This run uses the IHP SG13G2 PDK with a modified .lib file. The gates' delay, capacitance and power values were changed, so the results differ from those of the original IHP SG13G2. The other PDK files (.lef, .gds, wire RC) are unchanged.

### config.mk
export PLATFORM = ihp-sg13g2
export DESIGN_NAME = x_memxbar_ord
export DESIGN_NICKNAME = d
export VERILOG_FILES = /design/src/rtl/x_memxbar_ord.sv
export SDC_FILE = /design/constraint.sdc
export NUM_CORES = 1
export LEC_CHECK = 0
export ABC_CLOCK_PERIOD_IN_PS = 5000
export BUFFER_PORTS_ARGS = -buffer_cell sg13g2_buf_2
export CAP_MARGIN = 20
export CORE_ASPECT_RATIO = 0.6
export CORE_UTILIZATION = 53
export CTS_BUF_LIST = sg13g2_buf_4
export DETAILED_ROUTE_END_ITERATION = 12
export LIB_FILES = /design/modified/sg13g2_stdcell_typ_1p20V_25C.lib
export PLACE_DENSITY = 0.95
export SYNTH_ARGS = -nofsm -noshare
export SYNTH_HDL_FRONTEND = slang
export SYNTH_SLANG_ARGS = --single-unit
### constraint.sdc
create_clock -name i_clk -period 5 [get_ports i_clk]
set_clock_uncertainty 0.15 [all_clocks]
set_input_delay 1 -clock i_clk [delete_from_list [all_inputs] [get_ports i_clk]]
set_output_delay 1 -clock i_clk [all_outputs]
set_load 0.05 [all_outputs]
### src/rtl/x_memxbar_ord.sv
// Single-master to NUM_CTX memory crossbar: decodes main requests to one context
// and returns read data to main strictly in issue order via an order FIFO.
module x_memxbar_ord #(
    parameter int unsigned NUM_CTX    = 8,
    parameter int unsigned ADDR_W     = 16,
    parameter int unsigned DATA_W     = 8,
    parameter int unsigned CTX_ADDR_W = 13,
    parameter int unsigned DEPTH      = 4,
    parameter int unsigned INTERLEAVE = 0
) (
    input  logic                         i_clk,
    input  logic                         i_rst,
    input  logic                         i_main_valid,
    output logic                         o_main_accept,
    input  logic                         i_main_rd_n_wr,
    input  logic [ADDR_W-1:0]            i_main_addr,
    input  logic [DATA_W-1:0]            i_main_wdata,
    output logic                         o_main_ready,
    output logic [DATA_W-1:0]            o_main_rdata,
    output logic [NUM_CTX-1:0]           o_ctx_valid,
    input  logic [NUM_CTX-1:0]           i_ctx_accept,
    output logic [NUM_CTX-1:0]           o_ctx_rd_n_wr,
    output logic [NUM_CTX*CTX_ADDR_W-1:0] o_ctx_addr,
    output logic [NUM_CTX*DATA_W-1:0]    o_ctx_wdata,
    input  logic [NUM_CTX-1:0]           i_ctx_ready,
    input  logic [NUM_CTX*DATA_W-1:0]    i_ctx_rdata
);

    localparam int unsigned IDX_W = (NUM_CTX > 1) ? $clog2(NUM_CTX) : 1;
    localparam int unsigned LOG_N = $clog2(NUM_CTX);
    localparam int unsigned AW_P  = $clog2(DEPTH);
    localparam int unsigned PTR_W = AW_P + 1;
    localparam int unsigned ENT_W = IDX_W + 1;

    logic [ADDR_W-1:0]     idx_full;
    logic [CTX_ADDR_W-1:0] local_addr;
    logic [IDX_W-1:0]      idx;
    logic                  mapped;
    logic                  is_rd;
    logic                  busy_sel;
    logic                  acc_sel;
    logic                  blk;
    logic                  push;
    logic                  pop;
    logic                  fifo_full;
    logic                  fifo_empty;

    logic [ENT_W-1:0]      fifo_q [DEPTH];
    logic [PTR_W-1:0]      wr_ptr_q, wr_ptr_d;
    logic [PTR_W-1:0]      rd_ptr_q, rd_ptr_d;
    logic [NUM_CTX-1:0]    busy_q, busy_d;
    logic [NUM_CTX-1:0]    held_q, held_d;
    logic [DATA_W-1:0]     hdata_q [NUM_CTX];
    logic [DATA_W-1:0]     hdata_d [NUM_CTX];
    logic                  main_ready_q, main_ready_d;
    logic [DATA_W-1:0]     main_rdata_q, main_rdata_d;

    logic [ENT_W-1:0]      head;
    logic                  head_unm;
    logic [IDX_W-1:0]      head_idx;
    logic                  head_held;
    logic [DATA_W-1:0]     head_data;
    logic [NUM_CTX-1:0]    cap;
    logic [NUM_CTX-1:0]    set_mask;
    logic [NUM_CTX-1:0]    clr_mask;

    // Address decode: pick context index and context-local address
    always_comb begin
        idx_full   = '0;
        local_addr = '0;
        if (INTERLEAVE != 0) begin
            idx_full   = i_main_addr & ADDR_W'(NUM_CTX - 1);
            local_addr = CTX_ADDR_W'(i_main_addr >> LOG_N);
        end else begin
            idx_full   = i_main_addr >> CTX_ADDR_W;
            local_addr = CTX_ADDR_W'(i_main_addr);
        end
        mapped = (idx_full < ADDR_W'(NUM_CTX));
        idx    = IDX_W'(idx_full);
    end

    assign fifo_empty = (wr_ptr_q == rd_ptr_q);
    assign fifo_full  = (wr_ptr_q[AW_P-1:0] == rd_ptr_q[AW_P-1:0]) &&
                        (wr_ptr_q[AW_P] != rd_ptr_q[AW_P]);

    // Request path: broadcast payload, qualify valid, derive accept
    always_comb begin
        is_rd         = i_main_rd_n_wr;
        busy_sel      = 1'b0;
        acc_sel       = 1'b0;
        o_ctx_valid   = '0;
        o_ctx_rd_n_wr = '0;
        o_ctx_addr    = '0;
        o_ctx_wdata   = '0;
        for (int k = 0; k < NUM_CTX; k++) begin
            if (idx == IDX_W'(k)) begin
                busy_sel = busy_q[k];
                acc_sel  = i_ctx_accept[k];
            end
        end
        // Reads stall on a full order FIFO or an already-busy context
        blk = is_rd & (fifo_full | (mapped & busy_sel));
        for (int k = 0; k < NUM_CTX; k++) begin
            o_ctx_valid[k]                              = i_main_valid & mapped &
                                                          (idx == IDX_W'(k)) & ~blk;
            o_ctx_rd_n_wr[k]                            = is_rd;
            o_ctx_addr[k*CTX_ADDR_W +: CTX_ADDR_W]      = local_addr;
            o_ctx_wdata[k*DATA_W +: DATA_W]             = i_main_wdata;
        end
        if (mapped) begin
            o_main_accept = i_main_valid & ~blk & acc_sel;
        end else begin
            o_main_accept = i_main_valid & ~(is_rd & fifo_full);
        end
        push = o_main_accept & is_rd;
    end

    // Completion: pop the head once its data is held (or it is unmapped)
    always_comb begin
        head      = fifo_q[rd_ptr_q[AW_P-1:0]];
        head_unm  = head[IDX_W];
        head_idx  = head[IDX_W-1:0];
        head_held = 1'b0;
        head_data = '0;
        for (int k = 0; k < NUM_CTX; k++) begin
            if (head_idx == IDX_W'(k)) begin
                head_held = held_q[k];
                head_data = hdata_q[k];
            end
        end
        pop = ~fifo_empty & (head_unm | head_held);

        for (int k = 0; k < NUM_CTX; k++) begin
            set_mask[k] = push & mapped & (idx == IDX_W'(k));
            clr_mask[k] = pop & ~head_unm & (head_idx == IDX_W'(k));
            cap[k]      = i_ctx_ready[k] & busy_q[k];
            hdata_d[k]  = cap[k] ? i_ctx_rdata[k*DATA_W +: DATA_W] : hdata_q[k];
        end
        busy_d = (busy_q | set_mask) & ~clr_mask;
        held_d = (held_q | cap) & ~clr_mask;

        wr_ptr_d     = wr_ptr_q + PTR_W'(push);
        rd_ptr_d     = rd_ptr_q + PTR_W'(pop);
        main_ready_d = pop;
        main_rdata_d = '0;
        if (pop) begin
            main_rdata_d = head_unm ? '1 : head_data;
        end
    end

    always_ff @(posedge i_clk or negedge i_rst) begin
        if (!i_rst) begin
            wr_ptr_q     <= '0;
            rd_ptr_q     <= '0;
            busy_q       <= '0;
            held_q       <= '0;
            main_ready_q <= 1'b0;
            main_rdata_q <= '0;
            for (int i = 0; i < DEPTH; i++) begin
                fifo_q[i] <= '0;
            end
            for (int k = 0; k < NUM_CTX; k++) begin
                hdata_q[k] <= '0;
            end
        end else begin
            wr_ptr_q     <= wr_ptr_d;
            rd_ptr_q     <= rd_ptr_d;
            busy_q       <= busy_d;
            held_q       <= held_d;
            main_ready_q <= main_ready_d;
            main_rdata_q <= main_rdata_d;
            if (push) begin
                fifo_q[wr_ptr_q[AW_P-1:0]] <= {~mapped, idx};
            end
            for (int k = 0; k < NUM_CTX; k++) begin
                hdata_q[k] <= hdata_d[k];
            end
        end
    end

    assign o_main_ready = main_ready_q;
    assign o_main_rdata = main_rdata_q;

endmodule
### ihp-sg13g2_excerpts/config.mk
# Excerpt of ihp-sg13g2/config.mk
# The design's config.mk overrides what is set with ?=.
export DONT_USE_CELLS += \
sg13g2_lgcp_1 \
sg13g2_sighold \
sg13g2_slgcp_1 \
sg13g2_dfrbp_2
export IO_PLACER_V ?= Metal2
export IO_PLACER_H ?= Metal3
export MIN_ROUTING_LAYER    ?= Metal2
export MAX_ROUTING_LAYER    ?= Metal5
### ihp-sg13g2_excerpts/tech.lef
# Excerpt of ihp-sg13g2/lef/sg13g2_tech.lef
LAYER Metal2
  TYPE ROUTING ;
  DIRECTION VERTICAL ;
  PITCH 0.48 ;
  WIDTH 0.20 ;
END Metal2
LAYER Metal3
  TYPE ROUTING ;
  DIRECTION HORIZONTAL ;
  PITCH 0.42 ;
  WIDTH 0.20 ;
END Metal3
LAYER Metal4
  TYPE ROUTING ;
  DIRECTION VERTICAL ;
  PITCH 0.48 ;
  WIDTH 0.20 ;
END Metal4
LAYER Metal5
  TYPE ROUTING ;
  DIRECTION HORIZONTAL ;
  PITCH 0.42 ;
  WIDTH 0.20 ;
END Metal5
# Excerpt of ihp-sg13g2/lef/sg13g2_stdcell.lef
SITE CoreSite
  CLASS CORE ;
  SIZE 0.48 BY 3.78 ;
END CoreSite
### ihp-sg13g2_excerpts/setRC.tcl
# Excerpt of ihp-sg13g2/setRC.tcl
# kohm/um and pF/um, for estimates until the routed wires are extracted.
set_layer_rc -layer Metal2 -resistance 2.53519E-03 -capacitance 1.69121E-04
set_layer_rc -layer Metal3 -resistance 1.54329E-03 -capacitance 1.82832E-04
set_layer_rc -layer Metal4 -resistance 6.31424E-04 -capacitance 1.66454E-04
set_layer_rc -layer Metal5 -resistance 6.84051E-04 -capacitance 8.57431E-05
set_wire_rc -signal -resistance 2.07259E-03 -capacitance 1.73072E-04
set_wire_rc -clock -resistance 2.48603E-03 -capacitance 1.44812E-04
### ihp-sg13g2_excerpts/modified/cells.lib
/* Modified .lib (not the original IHP SG13G2 values) */
/* An excerpt, not the whole library; the values are the modified ones that the flow read. It holds,
   for a selection of cell families, the type with the most instances after synthesis of run 1. It
   also covers part of the worst setup path after synthesis of run 1. Delay tables are given for
   some arcs of that path, cut to the rows and columns near its slews and loads. Of an arc's
   conditions, only those that set its delay on the path are kept. The other tables are samples, cut
   to their first index points. Everything else is left out. */
/* /design/modified/sg13g2_stdcell_typ_1p20V_25C.lib (modified) */
library (sg13g2_stdcell_typ_1p20V_25C) {
  delay_model : table_lookup;
  capacitive_load_unit (1,pf);
  leakage_power_unit : "1pW";
  time_unit : "1ns";
  voltage_unit : "1V";
  nom_voltage : 1.2;
  power_lut_template (POWER_7x7ds1) {
    variable_1 : input_transition_time;
    variable_2 : total_output_net_capacitance;
  }
  lu_table_template (TIMING_DELAY_7x7ds1) {
    variable_1 : input_net_transition;
    variable_2 : total_output_net_capacitance;
  }
  power_lut_template (passive_POWER_7x1ds1) {
    variable_1 : input_transition_time;
  }
  cell (sg13g2_a22oi_1) {
    area : 10.8486;
    cell_leakage_power : 109.703;
    pin (Y) {
      direction : "output";
      function : "!((A1*A2)+(B1*B2))";
      timing () {
        related_pin : "A1";
        timing_sense : negative_unate;
        timing_type : combinational;
        cell_rise (TIMING_DELAY_7x7ds1) {
          index_1 ("0.0186, 0.0966, 0.174");
          index_2 ("0.001, 0.0234");
          values ( \
            "0.05029, 0.172562", \
            "0.076286, 0.203536", \
            "0.091745, 0.229318" \
          );
        }
      }
    }
    pin (A1) {
      direction : "input";
      capacitance : 0.00263807;
    }
    pin (A2) {
      direction : "input";
      capacitance : 0.00263134;
    }
    pin (B1) {
      direction : "input";
      capacitance : 0.00258219;
    }
    pin (B2) {
      direction : "input";
      capacitance : 0.00256308;
    }
  }
  cell (sg13g2_and2_1) {
    area : 9.072;
    cell_leakage_power : 114.216;
    pin (X) {
      direction : "output";
      function : "(A*B)";
      timing () {
        related_pin : "A";
        timing_sense : positive_unate;
        timing_type : combinational;
        cell_rise (TIMING_DELAY_7x7ds1) {
          index_1 ("0.0186, 0.0966");
          index_2 ("0.001, 0.0234");
          values ( \
            "0.101435, 0.206675", \
            "0.150685, 0.257415" \
          );
        }
      }
    }
    pin (A) {
      direction : "input";
      capacitance : 0.00259341;
    }
    pin (B) {
      direction : "input";
      capacitance : 0.00258684;
    }
  }
  cell (sg13g2_buf_1) {
    area : 7.2576;
    cell_leakage_power : 82.7377;
    pin (X) {
      direction : "output";
      function : "A";
      timing () {
        related_pin : "A";
        timing_sense : positive_unate;
        timing_type : combinational;
        cell_fall (TIMING_DELAY_7x7ds1) {
          index_1 ("0.0186, 0.0966");
          index_2 ("0.0234, 0.039");
          values ( \
            "0.0949441, 0.125641", \
            "0.12508, 0.155835" \
          );
        }
      }
      internal_power () {
        related_pin : "A";
        rise_power (POWER_7x7ds1) {
          index_1 ("0.0186, 0.0966");
          index_2 ("0.001, 0.0234");
          values ( \
            "0.00451439, 0.00483829", \
            "0.00430001, 0.0045655" \
          );
        }
      }
    }
    pin (A) {
      direction : "input";
      capacitance : 0.00187861;
    }
  }
  cell (sg13g2_dfrbpq_1) {
    area : 48.9888;
    cell_leakage_power : 260.363;
    pin (Q) {
      direction : "output";
      function : "IQ";
      timing () {
        related_pin : "CLK";
        timing_sense : non_unate;
        timing_type : rising_edge;
        cell_rise (TIMING_DELAY_7x7ds1) {
          index_1 ("0.0186, 0.0966");
          index_2 ("0.001, 0.0234");
          values ( \
            "0.223526, 0.316825", \
            "0.277253, 0.371374" \
          );
        }
      }
    }
    pin (CLK) {
      direction : "input";
      capacitance : 0.00204956;
      internal_power () {
        rise_power (passive_POWER_7x1ds1) {
          index_1 ("0.0186, 0.0966, 0.174");
          values ( \
            "0.00629668, 0.00607648, 0.00609153" \
          );
        }
      }
    }
    pin (D) {
      direction : "input";
      capacitance : 0.00105052;
    }
    pin (RESET_B) {
      direction : "input";
      capacitance : 0.00376413;
    }
    ff (IQ,IQN) {
      clear : "RESET_B'";
      clocked_on : "CLK";
      next_state : "D";
    }
  }
  cell (sg13g2_inv_1) {
    area : 5.4432;
    cell_leakage_power : 35.2818;
    pin (Y) {
      direction : "output";
      function : "!(A)";
      timing () {
        related_pin : "A";
        timing_sense : negative_unate;
        timing_type : combinational;
        cell_rise (TIMING_DELAY_7x7ds1) {
          index_1 ("0.0186, 0.0966, 0.174");
          index_2 ("0.001, 0.0234");
          values ( \
            "0.0302301, 0.124798", \
            "0.0585551, 0.187247", \
            "0.0727052, 0.236714" \
          );
        }
      }
    }
    pin (A) {
      direction : "input";
      capacitance : 0.00301082;
    }
  }
  cell (sg13g2_mux2_1) {
    area : 18.144;
    cell_leakage_power : 162.584;
    pin (X) {
      direction : "output";
      function : "(!S*A0)+(S*A1)";
      timing () {
        related_pin : "A1";
        timing_sense : positive_unate;
        timing_type : combinational;
        cell_fall (TIMING_DELAY_7x7ds1) {
          index_1 ("0.0186, 0.0966");
          index_2 ("0.001, 0.0234");
          values ( \
            "0.135791, 0.240475", \
            "0.180145, 0.286212" \
          );
        }
      }
      internal_power () {
        related_pin : "S";
        rise_power (POWER_7x7ds1) {
          index_1 ("0.0186, 0.0966");
          index_2 ("0.001, 0.0234");
          values ( \
            "0.00608144, 0.00633644", \
            "0.00602024, 0.00626231" \
          );
        }
      }
    }
    pin (A0) {
      direction : "input";
      capacitance : 0.00239127;
    }
    pin (A1) {
      direction : "input";
      capacitance : 0.00248076;
    }
    pin (S) {
      direction : "input";
      capacitance : 0.00434327;
    }
  }
  cell (sg13g2_mux4_1) {
    area : 38.1024;
    pin (X) {
      direction : "output";
      function : "(A0*(!S0*!S1))+(A1*(S0*!S1))+(A2*(!S0*S1))+(A3*(S0*S1))";
      timing () {
        related_pin : "S0";
        timing_sense : negative_unate;
        timing_type : combinational;
        when : "(A2 * !A3 * S1)";
        cell_fall (TIMING_DELAY_7x7ds1) {
          index_1 ("0.0186, 0.0966");
          index_2 ("0.001, 0.0234");
          values ( \
            "0.272769, 0.386091", \
            "0.328199, 0.441323" \
          );
        }
      }
    }
    pin (A0) {
      direction : "input";
      capacitance : 0.00239286;
    }
    pin (A1) {
      direction : "input";
      capacitance : 0.00237338;
    }
    pin (A2) {
      direction : "input";
      capacitance : 0.0023917;
    }
    pin (A3) {
      direction : "input";
      capacitance : 0.00244482;
    }
    pin (S0) {
      direction : "input";
      capacitance : 0.00709395;
    }
    pin (S1) {
      direction : "input";
      capacitance : 0.00431552;
    }
  }
  cell (sg13g2_nand2_1) {
    area : 7.2576;
    cell_leakage_power : 40.6228;
    pin (Y) {
      direction : "output";
      function : "!(A*B)";
      timing () {
        related_pin : "A";
        timing_sense : negative_unate;
        timing_type : combinational;
        cell_rise (TIMING_DELAY_7x7ds1) {
          index_1 ("0.0186, 0.0966, 0.174");
          index_2 ("0.001, 0.0234, 0.039");
          values ( \
            "0.0338498, 0.129422, 0.193843", \
            "0.0651213, 0.192974, 0.259694", \
            "0.0807272, 0.243329, 0.318017" \
          );
        }
      }
    }
    pin (A) {
      direction : "input";
      capacitance : 0.00227988;
    }
    pin (B) {
      direction : "input";
      capacitance : 0.00235271;
    }
  }
  cell (sg13g2_nor2_2) {
    area : 10.8864;
    pin (Y) {
      direction : "output";
      function : "!(A+B)";
      timing () {
        related_pin : "B";
        timing_sense : negative_unate;
        timing_type : combinational;
        cell_rise (TIMING_DELAY_7x7ds1) {
          index_1 ("0.0186, 0.0966");
          index_2 ("0.001, 0.0234");
          values ( \
            "0.028576, 0.0913718", \
            "0.0474581, 0.122583" \
          );
        }
      }
    }
    pin (A) {
      direction : "input";
      capacitance : 0.00580332;
    }
    pin (B) {
      direction : "input";
      capacitance : 0.00560432;
    }
  }
  cell (sg13g2_nor2b_1) {
    area : 9.072;
    cell_leakage_power : 67.7342;
    pin (Y) {
      direction : "output";
      function : "!(A+!B_N)";
    }
    pin (A) {
      direction : "input";
      capacitance : 0.00292348;
    }
    pin (B_N) {
      direction : "input";
      capacitance : 0.00226593;
    }
  }
  cell (sg13g2_nor4_1) {
    area : 10.8864;
    pin (Y) {
      direction : "output";
      function : "!(A+B+C+D)";
      timing () {
        related_pin : "D";
        timing_sense : negative_unate;
        timing_type : combinational;
        cell_rise (TIMING_DELAY_7x7ds1) {
          index_1 ("0.0186, 0.0966");
          index_2 ("0.039, 0.0648");
          values ( \
            "0.482165, 0.760951", \
            "0.506391, 0.786052" \
          );
        }
      }
    }
    pin (A) {
      direction : "input";
      capacitance : 0.00298675;
    }
    pin (B) {
      direction : "input";
      capacitance : 0.003003;
    }
    pin (C) {
      direction : "input";
      capacitance : 0.00297233;
    }
    pin (D) {
      direction : "input";
      capacitance : 0.00283259;
    }
  }
  cell (sg13g2_o21ai_1) {
    area : 9.072;
    cell_leakage_power : 58.2544;
    pin (Y) {
      direction : "output";
      function : "!((A1+A2)*B1)";
      timing () {
        related_pin : "A2";
        timing_sense : negative_unate;
        timing_type : combinational;
        cell_fall (TIMING_DELAY_7x7ds1) {
          index_1 ("0.0186, 0.0966");
          index_2 ("0.001, 0.0234");
          values ( \
            "0.038536, 0.131", \
            "0.0613143, 0.165366" \
          );
        }
      }
    }
    pin (A1) {
      direction : "input";
      capacitance : 0.00337155;
    }
    pin (A2) {
      direction : "input";
      capacitance : 0.0033406;
    }
    pin (B1) {
      direction : "input";
      capacitance : 0.00320963;
    }
  }
  cell (sg13g2_or4_1) {
    area : 14.5152;
    cell_leakage_power : 106.734;
    pin (X) {
      direction : "output";
      function : "(A+B+C+D)";
      timing () {
        related_pin : "A";
        timing_sense : positive_unate;
        timing_type : combinational;
        cell_rise (TIMING_DELAY_7x7ds1) {
          index_1 ("0.0186, 0.0966, 0.174");
          index_2 ("0.001, 0.0234, 0.039");
          values ( \
            "0.0979475, 0.198927, 0.262995", \
            "0.160414, 0.261171, 0.325261", \
            "0.203579, 0.306127, 0.369983" \
          );
        }
      }
    }
    pin (A) {
      direction : "input";
      capacitance : 0.00289839;
    }
    pin (B) {
      direction : "input";
      capacitance : 0.00279681;
    }
    pin (C) {
      direction : "input";
      capacitance : 0.00276012;
    }
    pin (D) {
      direction : "input";
      capacitance : 0.00266816;
    }
  }
  cell (sg13g2_xor2_1) {
    area : 14.5152;
    cell_leakage_power : 97.953;
    pin (X) {
      direction : "output";
      function : "(A^B)";
      timing () {
        related_pin : "A";
        timing_sense : non_unate;
        timing_type : combinational;
        cell_rise (TIMING_DELAY_7x7ds1) {
          index_1 ("0.0186, 0.0966");
          index_2 ("0.001, 0.0234, 0.039");
          values ( \
            "0.0522663, 0.169694, 0.250119", \
            "0.0777322, 0.199153, 0.27984" \
          );
        }
      }
    }
    pin (A) {
      direction : "input";
      capacitance : 0.00608999;
    }
    pin (B) {
      direction : "input";
      capacitance : 0.00544375;
    }
  }
}
(results with the modified .lib)
# Use of the excerpt's cells after synthesis of run 1
synth_cell_usage:
  columns: ["lib_cell", "count", "total_area_um2"]
  rows:
  - ["buf_1", 196, 1422.5]
  - ["dfrbpq_1", 107, 5241.8]
  - ["mux2_1", 94, 1705.5]
  - ["a22oi_1", 27, 292.9]
  - ["nor2b_1", 18, 163.3]
  - ["inv_1", 18, 98.0]
  - ["nand2_1", 17, 123.4]
  - ["and2_1", 8, 72.6]
  - ["mux4_1", 6, 228.6]
  - ["xor2_1", 5, 72.6]
  - ["o21ai_1", 2, 18.1]
  - ["or4_1", 1, 14.5]
  - ["nor2_2", 1, 10.9]
  - ["nor4_1", 1, 10.9]
  - ["types not in the excerpt (18)", 96, 1010.6]
  - ["all cells", 597, 10486.2]

# Cell delays on the worst setup path before layout of run 1
# No wires, ideal clock.
synth_launch:
  kind: "input port to output port"
  input_arrival_ns: 1.0000
synth_path_arcs:
  columns: ["lib_cell", "arc", "edge_in_out", "input_transition_ns", "fanout", "load_cap_pF", "arc_delay_ns"]
  rows:
  - ["buf_16", "A->X", "rise->rise", 0.0000, 8, 0.0299, 0.0464]
  - ["mux4_1", "S0->X", "rise->fall", 0.0181, 1, 0.0024, 0.2797]
  - ["mux2_1", "A1->X", "fall->fall", 0.0516, 1, 0.0055, 0.1755]
  - ["nor2_2", "B->Y", "fall->rise", 0.0599, 2, 0.0061, 0.0544]
  - ["o21ai_1", "A2->Y", "rise->fall", 0.0465, 1, 0.0018, 0.0504]
  - ["buf_1", "A->X", "fall->fall", 0.0319, 9, 0.0257, 0.1046]
  - ["nor4_1", "D->Y", "fall->rise", 0.0764, 1, 0.0500, 0.6193]
synth_capture:
  arrival_time_ns: 2.3303
  t_required_ns: 3.8500
  slack_ns: 1.5197

(results with the modified .lib)
==> impl_results.rst, run 1 <==
.. list-table::
   :header-rows: 1

   * - Metric
     - Value
   * - Net count after synthesis
     - 705
   * - Clk root buf
     - buf_4
   * - Type of destination of the critical path
     - output pin
   * - Placed Instance Area
     - about 0.010 mm^2
   * - Metal3 wirelength from detailed routing
     - 9950 um
   * - Average size of a mapped cell
     - 17.6 um^2
   * - Worst relative slew slack
     - between 80% and 90%
   * - Final setup violation count
     - 0
   * - Total Metal4 wirelength after detailed routing
     - 1070 um
   * - Leakage
     - 511 nW
   * - Post-placement cell count
     - ~550
   * - I/O pins
     - around 300
   * - Dominant cells by area after synthesis
     - dfrbpq_1 50%, mux2_1 16%, buf_1 14%
   * - Number of nets in the layout
     - 672
   * - Pwr dens
     - 236 mW/mm^2
   * - Critical Setup Path Class
     - input pin to output pin
   * - Crit path time final
     - 3.50 ns
   * - Share of the yosys chip area belonging to registers
     - 50.0%
   * - Die Outline Area
     - 0.0312 mm^2
   * - Post-CTS sizing
     - 0
   * - Count of input and output buffers
     - 112
   * - Vertical die dimension
     - between 100 and 150 um
   * - H-tree depth
     - 4
   * - Grt total ovfl
     - 0
   * - Detailed-route vias per instance
     - 7.15
   * - Bufs on Longest Clock Path
     - 2
   * - Total number of tap cells
     - 0
   * - Last weighted congestion value of the routability-driven placer
     - 0.539
   * - Cell variety after synth
     - 32
   * - Proportion of layout cells with a drive suffix above 1
     - 23.1%
   * - Hold-fix buffers, CTS
     - 0
   * - Fill count
     - 964
   * - Placeable core region
     - ~0.019 mm^2
   * - Antenna violations before repair
     - 0
   * - Starting density of the core
     - 54.8%
   * - Number of max-fanout violations in the final report
     - 1
   * - Worst path arrival time
     - around 2.4 ns
   * - First-pass GRT wire length
     - between 30000 and 40000 um
   * - Final wirelength
     - 20900 um
   * - Violated checks
     - max-fanout violations
   * - Clock slew at the register clock pins of the worst setup and hold paths
     - 0.04 ns
   * - Worst IR drop on VDD
     - 3.67 mV
   * - Post-Layout Inst Area
     - 0.0105 mm^2
   * - Worst hold path class
     - flip-flop to flip-flop
   * - Area growth from synthesis to layout
     - 0.173%
   * - Buffers inserted during post-CTS setup optimization
     - 0
   * - Antenna fix cells
     - 0
   * - Total power after layout
     - 0.00248 W
   * - Iteration-0 DRC count of the detailed router
     - 317
   * - Top achievable clock speed
     - 286 MHz
   * - Avg WL per Cell
     - 36.8 um
   * - Cell row count
     - 28
   * - Total number of clock tree sinks
     - 107
   * - Worst EP required
     - 3.85 ns
   * - Synthesized flop and latch total
     - roughly 110
   * - Metal2 Wirelength
     - roughly 9800 um
   * - Period utilization
     - 70.1%
   * - Number of design rule violations left after detail routing
     - 0
   * - Number of global-route vias before repair
     - 4193
   * - Synth warn
     - 1
   * - Number of max-slew violations in the final report
     - 0
   * - First-pass iteration count of the detailed router
     - 5
   * - Category of the worst setup path launch point
     - input pin
   * - Pin count of the biggest net entering global routing
     - 17
   * - Post-synth design cell area
     - ~0.010 mm^2
   * - Result of the run
     - complete, but fails checks
   * - Final Instance Count excl. Fillers
     - 567
   * - CTS Buf Count
     - 17
   * - GRT Resource Usage Total
     - 8.86%
   * - Skew-Pair Late Insertion Delay
     - 0.24 ns
   * - Synth area leader
     - dfrbpq_1
   * - Final hold violation count
     - 0
   * - Post-route worst hold slack
     - 0.246 ns
   * - Top routing layer in use
     - Metal5
   * - Proportion of netlist area held by the largest area contributor
     - between 40 and 50%
   * - Synthesized netlist cell count
     - 597
   * - Worst-path maximum fanout
     - 7
   * - Post-detail-place hpwl
     - roughly 17000 um
   * - Setup repair after global routing missed its margin
     - no
   * - Worst-Margin Slew
     - just over 0.4 ns
   * - Clock tree from TritonCTS
     - done
   * - Max Cap Viol
     - 0
   * - Antenna viol nets, final
     - 0
   * - Horizontal die dimension
     - 217 um
   * - Total negative slack
     - 0 ns
   * - Total number of vias
     - between 4000 and 5000
[area by class of cell]
type	count	area, um^2	share of cell area (%)
Multi-Input combinational cell	262	3540	33.7
Timing Repair Buffer	158	1350	12.8
Sequential cell	107	5240	49.9
Clock buffer	17	247	2.35
Clock inverter	5	27.2	0.259
Inverter	18	98.0	0.933
[worst max-delay path, stage by stage]
cell and delay (ns):
buf_2 0.06, buf_1 0.15, mux4_1 0.38, mux2_1 0.19, nor2_2 0.06, o21ai_1 0.11, buf_1 0.13, nor3_1 0.11
buf_2 0.15
[placed cells by master, fill, tap and decap left out, types with 6 or more instances in the layout]
cell,netlist,routed
a21oi_1,25,25
a221oi_1,11,11
a22oi_1,27,27
and2_1,8,8
buf_1,196,46
buf_2,11,112
buf_4,1,17
dfrbpq_1,107,107
inv_1,18,23
mux2_1,94,94
mux4_1,6,6
nand2_1,17,17
nand2b_1,7,7
nand3_1,6,6
nor2_1,16,16
nor2b_1,18,18
[kinds of logic after synthesis]
logic type | synth area share [%]
AO/OA/AOI/OAI | 6.89
XOR/XNOR | 1.11
buffers and inverters | 16.2
flip-flops | 50.0
multiplexers | 18.4
AND/OR/NAND/NOR | 7.32
[synth_stat cells, drive strengths merged]
| library cell | instances |
|---|---|
| xnor2 | 3 |
| or4 | 1 |
| and2 | 8 |
| a21o | 2 |
| and4 | 1 |
| dfrbpq | 107 |
| mux2 | 94 |
| nand3 | 6 |
| mux4 | 6 |
| nand4 | 1 |
| nor4 | 1 |
| nand2 | 17 |
| buf | 210 |
| nor3 | 3 |
| nand2b | 7 |
| and3 | 2 |
| a221oi | 11 |
| a22oi | 27 |
| xor2 | 5 |
| nand3b | 4 |
| nor2 | 17 |
| inv | 18 |
| a21oi | 25 |
| nor2b | 18 |
| o21ai | 2 |
| or2 | 1 |
[layer usage]
layer	track usage, %	up-vias
Metal1	-	1883
Metal2	20.7	1957
Metal3	15.1	208
Metal4	0.523	7
Metal5	0	-
[sequential cells by signal (all words and copies together), names as in the netlist]
| register | flops |
|---|---|
| wr_ptr_q | 3 |
| fifo_q | 12 |
| hdata_q | 64 |
| o_main_ready | 1 |
| rd_ptr_q | 3 |
| busy_q | 8 |
| o_main_rdata | 8 |
| held_q | 8 |
[stage by stage]
| stage | util (%) | setup slack [ns] |
|---|---|---|
| 2_1_floorplan | - | 1.52 |
| 3_3_place_gp | 53.4 | 1.58 |
| 3_5_place_dp | 53.4 | 1.51 |
| 4_1_cts | 54.9 | 1.51 |
| 5_1_grt | 54.9 | 1.39 |
| 6_report | 54.9 | 1.50 |
[worst paths after layout]
| check | slack, ns | depth (start not counted) | from | endpoint |
|---|---|---|---|---|
| hold / removal | 0.25 | 1 | wr_ptr_q[2]$_DFF_PN0_ | wr_ptr_q[2]$_DFF_PN0_ |
| setup / recovery | 1.50 | 9 | i_main_addr[14] | o_ctx_valid[7] |
| setup reg to reg | 2.12 | 8 | rd_ptr_q[0]$_DFF_PN0_ | o_main_rdata[1]$_DFF_PN0_ |
| max in group asynchronous | 3.11 | 5 | i_rst | hdata_q[32]$_DFFE_PN0P_ |
| min in group asynchronous | 0.87 | 1 | i_rst | hdata_q[16]$_DFFE_PN0P_ |
| hold reg to reg | 0.25 | 1 | wr_ptr_q[2]$_DFF_PN0_ | wr_ptr_q[2]$_DFF_PN0_ |
[report_power, final]
part,switching (W),internal (W)
Clock,0.000150,0.000101
Combinational,0.000656,0.000433
Sequential,0.000163,0.000976
Note: power is estimated with default switching activity, not from simulation.
==> inputs of run 2 (changes only) <==
- ABC_CLOCK_PERIOD_IN_PS: 5000 -> 3500
- CORE_UTILIZATION: 53 -> 49
- PLACE_DENSITY: 0.95 -> 0.94
- clock period: 5 -> 3.5 ns (I/O delays scaled with it)
(results with the modified .lib)
==> run 2 against run 1 <==
Effect of this change: the run still ends with max-fanout violations unresolved; non-clock buffer count increased by 3; critical endpoint is now o_ctx_valid[1]; core utilization fell by 3.8 points; critical path type unchanged; critical path depth did not move; largest cell class unchanged; die area is 6.5% higher; clock power grew 45%; final area increased by 0.21%; routed wire length increased by 1.2%; global-route usage is 0.37 points lower; flip-flop and latch count unchanged; power up 42%; sequential power grew 42%; count of clock-buffer cells in the layout did not move.
==> impl_results.rst, run 2 (same netlist as run 1, synthesis figures left out) <==
.. list-table::
   :header-rows: 1

   * - Metric
     - Value
   * - Type of destination of the critical path
     - output pin
   * - Number of flip-flops under the largest register name
     - 64 (unchanged)
   * - Max Cap Viol
     - 0 (unchanged)
   * - Largest registers ranked by flip-flop count
     - hdata_q: 64 flops, fifo_q: 12 flops
   * - Pwr dens
     - 335 mW/mm^2 (+42%)
   * - Crit path buffers/inverters
     - 4 (unchanged)
   * - Number of design rule violations left after detail routing
     - 0 (unchanged)
   * - Skew-Pair Late Insertion Delay
     - 0.24 ns (about the same)
   * - Top achievable clock speed
     - 329 MHz
   * - Area growth from synthesis to layout
     - 0.380%
   * - First-pass iteration count of the detailed router
     - 4 (-1)
   * - Clk root buf
     - buf_4
   * - Last weighted congestion value of the routability-driven placer
     - 0.566 (+4.9%)
   * - Antenna viol nets, final
     - 0 (unchanged)
   * - Worst path arrival time
     - 2.19 ns (-0.16 ns)
   * - Buffers inserted during post-CTS setup optimization
     - 0 (unchanged)
   * - Critical Setup Path Class
     - input pin to output pin
   * - Number of nets in the layout
     - 675 (+0.45%)
   * - Cell row count
     - 29 (+3.6%)
   * - Total number of clock tree sinks
     - 107 (unchanged)
   * - Vertical die dimension
     - 148 um (+3.0%)
   * - Result of the run
     - complete, but fails checks
   * - Post-route worst hold slack
     - 0.248 ns (+0.00254 ns)
   * - Delay-heaviest family, CP
     - multiplexers
   * - Violated checks
     - max-fanout violations
   * - Proportion of layout cells with a drive suffix above 1
     - 23.0% (-0.12 points)
   * - Number of global-route vias before repair
     - 4147 (-1.1%)
   * - Worst path max stage delay
     - 0.39 ns (about the same)
   * - H-tree depth
     - 4 (unchanged)
   * - Total number of tap cells
     - 0 (unchanged)
   * - Worst relative slew slack
     - 84.8% (+0.89 points)
   * - Period utilization
     - roughly 87%
   * - Iteration-0 DRC count of the detailed router
     - 323 (+1.9%)
   * - Avg WL per Cell
     - 37.1 um (+0.71%)
   * - Final hold violation count
     - 0 (unchanged)
   * - I/O pins
     - 302 (unchanged)
   * - CTS Buf Count
     - 17 (unchanged)
   * - Antenna fix cells
     - 0 (unchanged)
   * - Hold-fix buffers, CTS
     - 0 (unchanged)
   * - Starting density of the core
     - 50.8% (-3.9 points)
   * - Final Instance Count excl. Fillers
     - 570 (+0.53%)
   * - Pin count of the biggest net entering global routing
     - 17 (unchanged)
   * - GRT Resource Usage Total
     - 8.49% (-0.37 points)
   * - Worst-Margin Slew
     - 0.380 ns (-0.0222 ns)
   * - Total negative slack
     - 0 ns (unchanged)
   * - Final wirelength
     - 21100 um (+1.2%)
   * - Critical-path cell list
     - buf_2 > buf_1 > mux4_1 > mux2_1 > nor2_2 > o21ai_1 > buf_1 > nor4_1 > buf_2
   * - Worst-path maximum fanout
     - 7 (unchanged)
   * - Clock slew at the register clock pins of the worst setup and hold paths
     - 0.04 ns (about the same)
   * - Worst hold path class
     - flip-flop to flip-flop
   * - Post-detail-place hpwl
     - 17400 um (+1.6%)
   * - Final core utilization
     - 51.0% (-3.8 points)
   * - Most frequent standard cell in the layout excluding fill and tap cells
     - buf_2
   * - Count of input and output buffers
     - 112 (unchanged)
   * - Grt total ovfl
     - 0 (unchanged)
   * - Number of max-fanout violations in the final report
     - 1 (unchanged)
   * - First-pass GRT wire length
     - 31200 um (+0.86%)
   * - Crit path time final
     - 3.04 ns
   * - Post-CTS sizing
     - 0 (unchanged)
   * - Horizontal die dimension
     - 224 um (+3.4%)
   * - Die Outline Area
     - 0.0332 mm^2 (+6.5%)
   * - Final setup violation count
     - 0 (unchanged)
   * - Register bank with the most flops
     - hdata_q
   * - Antenna violations before repair
     - 0 (unchanged)
   * - Setup repair after global routing missed its margin
     - no
   * - Detailed-route vias per instance
     - 6.87 (-3.9%)
   * - Post-placement cell count
     - 548 (+0.55%)
   * - Worst EP required
     - 2.65 ns (-1.20 ns)
   * - Number of max-slew violations in the final report
     - 0 (unchanged)
   * - Most frequent cells in the layout
     - 112 x buf_2, 107 x dfrbpq_1, 94 x mux2_1, 49 x buf_1, 27 x a22oi_1
   * - Slowest-stage cell, CP
     - mux4_1
   * - Total number of vias
     - 3916 (-3.4%)
   * - Leakage
     - 588 nW (+15%)
   * - Category of the worst setup path launch point
     - input pin
   * - Worst IR drop on VDD
     - 4.67 mV (+27%)
   * - Placeable core region
     - 0.0206 mm^2 (+7.7%)
   * - Bufs on Longest Clock Path
     - 2 (unchanged)
   * - Clock tree from TritonCTS
     - done
## run 2: layout make-up
class | count | area (um^2)
Inverter | 18 | 98.0
Timing Repair Buffer | 161 | 1370
Clock buffer | 17 | 247
Sequential cell | 107 | 5240
Fill cell | 1104 | 10100
Multi-Input combinational cell | 262 | 3540
Clock inverter | 5 | 27.2
## run 2: tightest hold or removal path, stage by stage (launching register included)
cell and delay [ns]:
dfrbpq_1 0.26, inv_1 0.05, a22oi_1 0.04
## run 2: path summary, 6_finish.rpt
kind | slack (ns) | from | depth (start not counted) | end
max | 0.46 | i_main_addr[14] | 9 | o_ctx_valid[1]
min | 0.25 | held_q[6]$_DFF_PN0_ | 2 | held_q[6]$_DFF_PN0_
max reg2reg | 0.88 | rd_ptr_q[0]$_DFF_PN0_ | 9 | o_main_rdata[4]$_DFF_PN0_
min reg2reg | 0.25 | held_q[6]$_DFF_PN0_ | 2 | held_q[6]$_DFF_PN0_
max in group asynchronous | 1.91 | i_rst | 5 | hdata_q[33]$_DFFE_PN0P_
min in group asynchronous | 0.57 | i_rst | 1 | o_main_ready$_DFF_PN0_
## run 2: per-layer routing
metal / up-vias / wire, um / track usage [%]
Metal1: 1876 / - / -
Metal3: 105 / 10900 / 15.7
Metal2: 1933 / 9730 / 18.5
Metal4: 2 / 497 / 0.0544
Metal5: - / 36 / 0
## run 2: per-stage QoR
stage	power (W)	instance area [um^2]	setup slack (ns)
final	0.00352	10500	0.464
after global routing	0.00377	10500	0.357
after CTS	0.00350	10500	0.488
after detailed placement	0.00314	10300	0.496
after global placement	0.00303	10300	0.598
after floorplan	0.00280	10500	0.620
## run 2: power breakdown
group          total, W  internal [W]  switching, W
clock          0.000365      0.000144      0.000220
sequential      0.00162       0.00139      0.000229
combinational   0.00153      0.000627      0.000907
==> inputs of run 3 (changes only) <==
- CTS_BUF_LIST: sg13g2_buf_4 -> sg13g2_buf_8
- HOLD_SLACK_MARGIN: unset -> 0.06
(results with the modified .lib)
==> run 3 against run 2 <==
Effect of this change: the run still ends with max-fanout violations unresolved; non-clock buffer count did not move; sequential share of layout area fell by 0.72 points; clock power rose by 45%; critical path type unchanged.
==> impl_results.rst, run 3 (same netlist as run 1, synthesis figures left out) <==
.. list-table::
   :header-rows: 1

   * - Metric
     - Value
   * - Worst path arrival time
     - 2.18 ns (about the same)
   * - R2R Path End
     - o_main_rdata[4]$_DFF_PN0_
   * - Largest registers ranked by flip-flop count
     - hdata_q: 64 flops, fifo_q: 12 flops
   * - Worst hold path class
     - flip-flop to flip-flop
   * - Metal2 Wirelength
     - 9970 um (+2.5%)
   * - Skew-Pair Late Insertion Delay
     - 0.19 ns (-0.05 ns)
   * - Final core utilization
     - 51.8% (+0.75 points)
   * - Horizontal die dimension
     - 224 um (unchanged)
   * - Category of the worst setup path launch point
     - input pin
   * - Most frequent standard cell in the layout excluding fill and tap cells
     - buf_2
   * - Count of input and output buffers
     - 112 (unchanged)
   * - Slack of the worst reg-to-reg path
     - 0.89 ns (about the same)
   * - Clock slew at the register clock pins of the worst setup and hold paths
     - 0.03 ns (about the same)
   * - Antenna violations before repair
     - 0 (unchanged)
   * - Destination of the critical timing path
     - o_ctx_valid[1]
   * - Critical Setup Path Class
     - input pin to output pin
   * - Violated checks
     - max-fanout violations
   * - Hold-fix buffers, CTS
     - 0 (unchanged)
   * - Type of destination of the critical path
     - output pin
   * - Worst relative slew slack
     - 84.2% (-0.63 points)
   * - Register bank with the most flops
     - hdata_q
   * - Number of nets in the layout
     - 675 (unchanged)
   * - Max Cap Viol
     - 0 (unchanged)
   * - Total Metal4 wirelength after detailed routing
     - 363 um (-27%)
   * - Metal3 wirelength from detailed routing
     - 11000 um (+1.1%)
   * - Bufs on Longest Clock Path
     - 2 (unchanged)
   * - Final Instance Count excl. Fillers
     - 570 (unchanged)
   * - Number of flip-flops under the largest register name
     - 64 (unchanged)
   * - Cell row count
     - 29 (unchanged)
   * - Result of the run
     - complete, but fails checks
   * - Reg2reg start
     - rd_ptr_q[0]$_DFF_PN0_
   * - Placeable core region
     - 0.0206 mm^2 (unchanged)
   * - Worst path max stage delay
     - 0.39 ns (about the same)
   * - First-pass iteration count of the detailed router
     - 4 (unchanged)
   * - Post-placement cell count
     - 548 (unchanged)
   * - Clock tree from TritonCTS
     - done
   * - Worst setup path startpoint
     - i_main_addr[14]
   * - Fill count
     - 1094 (-0.91%)
   * - Setup repair after global routing missed its margin
     - no
   * - Hold-critical path depth
     - 1 (-1)
   * - I/O pins
     - 302 (unchanged)
   * - Final hold violation count
     - 0 (unchanged)
   * - Post-CTS sizing
     - 0 (unchanged)
   * - Detailed-route vias per instance
     - 6.86 (about the same)
   * - Worst IR drop on VDD
     - 6.00 mV (+29%)
   * - GRT Resource Usage Total
     - 8.56% (+0.067 points)
   * - Number of global-route vias before repair
     - 4160 (+0.31%)
   * - Critical-path cell list
     - buf_2 > buf_1 > mux4_1 > mux2_1 > nor2_2 > o21ai_1 > buf_1 > nor4_1 > buf_2
   * - Crit path buffers/inverters
     - 4 (unchanged)
   * - Antenna fix cells
     - 0 (unchanged)
   * - Total number of vias
     - 3913 (-0.077%)
   * - Top routing layer in use
     - Metal4
   * - Final setup violation count
     - 0 (unchanged)
   * - Vertical die dimension
     - 148 um (unchanged)
   * - Pin count of the biggest net entering global routing
     - 17 (unchanged)
   * - Final wirelength
     - 21300 um (+0.91%)
   * - Clk root buf
     - buf_8
   * - Worst EP required
     - 2.65 ns (about the same)
   * - Last weighted congestion value of the routability-driven placer
     - 0.566 (unchanged)
   * - Worst-path maximum fanout
     - 7 (unchanged)
   * - Starting density of the core
     - 50.8% (unchanged)
   * - H-tree depth
     - 4 (unchanged)
   * - Seq. cell area
     - 0.00524 mm^2 (unchanged)
   * - Worst R2R Path Depth
     - 9 (unchanged)
   * - Total number of clock tree sinks
     - 107 (unchanged)
   * - Die Outline Area
     - 0.0332 mm^2 (unchanged)
   * - Number of max-fanout violations in the final report
     - 1 (unchanged)
   * - Combined area of the multi-input logic cells
     - 0.00354 mm^2 (unchanged)
   * - CTS Buf Count
     - 17 (unchanged)
   * - Total negative slack
     - 0 ns (unchanged)
   * - Worst-Margin Slew
     - 0.396 ns (+0.0159 ns)
   * - First-pass GRT wire length
     - 31400 um (+0.55%)
   * - Buffers inserted during post-CTS setup optimization
     - 0 (unchanged)
   * - CP Depth
     - 9 (unchanged)
   * - Area growth from synthesis to layout
     - 1.85%
   * - Post-detail-place hpwl
     - 17400 um (unchanged)
   * - Slowest-stage cell, CP
     - mux4_1
   * - Pwr dens
     - 346 mW/mm^2 (+3.6%)
   * - Number of max-slew violations in the final report
     - 0 (unchanged)
   * - Total number of tap cells
     - 0 (unchanged)
   * - Delay-heaviest family, CP
     - multiplexers
   * - Number of design rule violations left after detail routing
     - 0 (unchanged)
   * - Antenna viol nets, final
     - 0 (unchanged)
   * - Crit path time final
     - 3.03 ns (-0.00813 ns)
   * - Proportion of layout cells with a drive suffix above 1
     - 23.0% (unchanged)
   * - Period utilization
     - 86.5% (-0.23 points)
   * - Leakage
     - 583 nW (-0.79%)
   * - Most frequent cells in the layout
     - 112 x buf_2, 107 x dfrbpq_1, 94 x mux2_1, 49 x buf_1, 27 x a22oi_1
   * - Top achievable clock speed
     - 330 MHz (+0.27%)
   * - Avg WL per Cell
     - 37.4 um (+0.91%)
   * - Iteration-0 DRC count of the detailed router
     - 286 (-11%)
   * - Grt total ovfl
     - 0 (unchanged)
run 3: changes by cell type in the layout (fill, tap and decap cells not counted):
cell / before / now
buf_4: 17 / 0
buf_8: 0 / 17
run 3: worst min-delay path by stage:
stage | slack, ns | from | end
4_1_cts | 0.24 | rd_ptr_q[2]$_DFF_PN0_ | rd_ptr_q[2]$_DFF_PN0_
3_3_place_gp | 0.22 | rd_ptr_q[2]$_DFF_PN0_ | rd_ptr_q[2]$_DFF_PN0_
2_1_floorplan | 0.20 | busy_q[2]$_DFF_PN0_ | busy_q[2]$_DFF_PN0_
5_1_grt | 0.26 | rd_ptr_q[2]$_DFF_PN0_ | rd_ptr_q[2]$_DFF_PN0_
6_report | 0.25 | rd_ptr_q[2]$_DFF_PN0_ | rd_ptr_q[2]$_DFF_PN0_
3_5_place_dp | 0.22 | rd_ptr_q[2]$_DFF_PN0_ | rd_ptr_q[2]$_DFF_PN0_
run 3: cell type report:
class                      instances  share of cell area [%]
timing repair buffer             161                    12.8
multi-input combinational        262                    33.2
sequential                       107                    49.1
clock inverter                     5                   0.255
inverter                          18                   0.917
clock buffer                      17                    3.75
run 3: worst register-to-register path: stages, from the launching register on:
cell	delay, ns
dfrbpq_1	0.50
mux4_1	0.43
buf_1	0.17
nor2b_1	0.29
a22oi_1	0.13
a21o_1	0.15
a22oi_1	0.14
buf_1	0.16
buf_1	0.16
and2_1	0.17
run 3: through the flow:
| step | setup WS (ns) | total power, W | instance area [um^2] | hold WS (ns) |
|---|---|---|---|---|
| floorplan | 0.620 | 0.00280 | 10500 | 0.195 |
| global route | 0.356 | 0.00394 | 10700 | 0.259 |
| detailed placement | 0.496 | 0.00314 | 10300 | 0.223 |
| global placement | 0.598 | 0.00303 | 10300 | 0.219 |
| finish | 0.472 | 0.00370 | 10700 | 0.248 |
| CTS | 0.486 | 0.00367 | 10700 | 0.239 |
run 3: power breakdown:
part	internal (W)	switching, W	total [W]
Combinational	0.000627	0.000911	0.00154
Clock	0.000284	0.000246	0.000531
Sequential	0.00140	0.000235	0.00163
Total	0.00231	0.00139	0.00370
run 3: per-layer routing:
metal	global-route usage, %	vias up
Metal1	-	1877
Metal2	18.7	1947
Metal3	15.7	89
Metal4	0.0952	0
Metal5	0	-
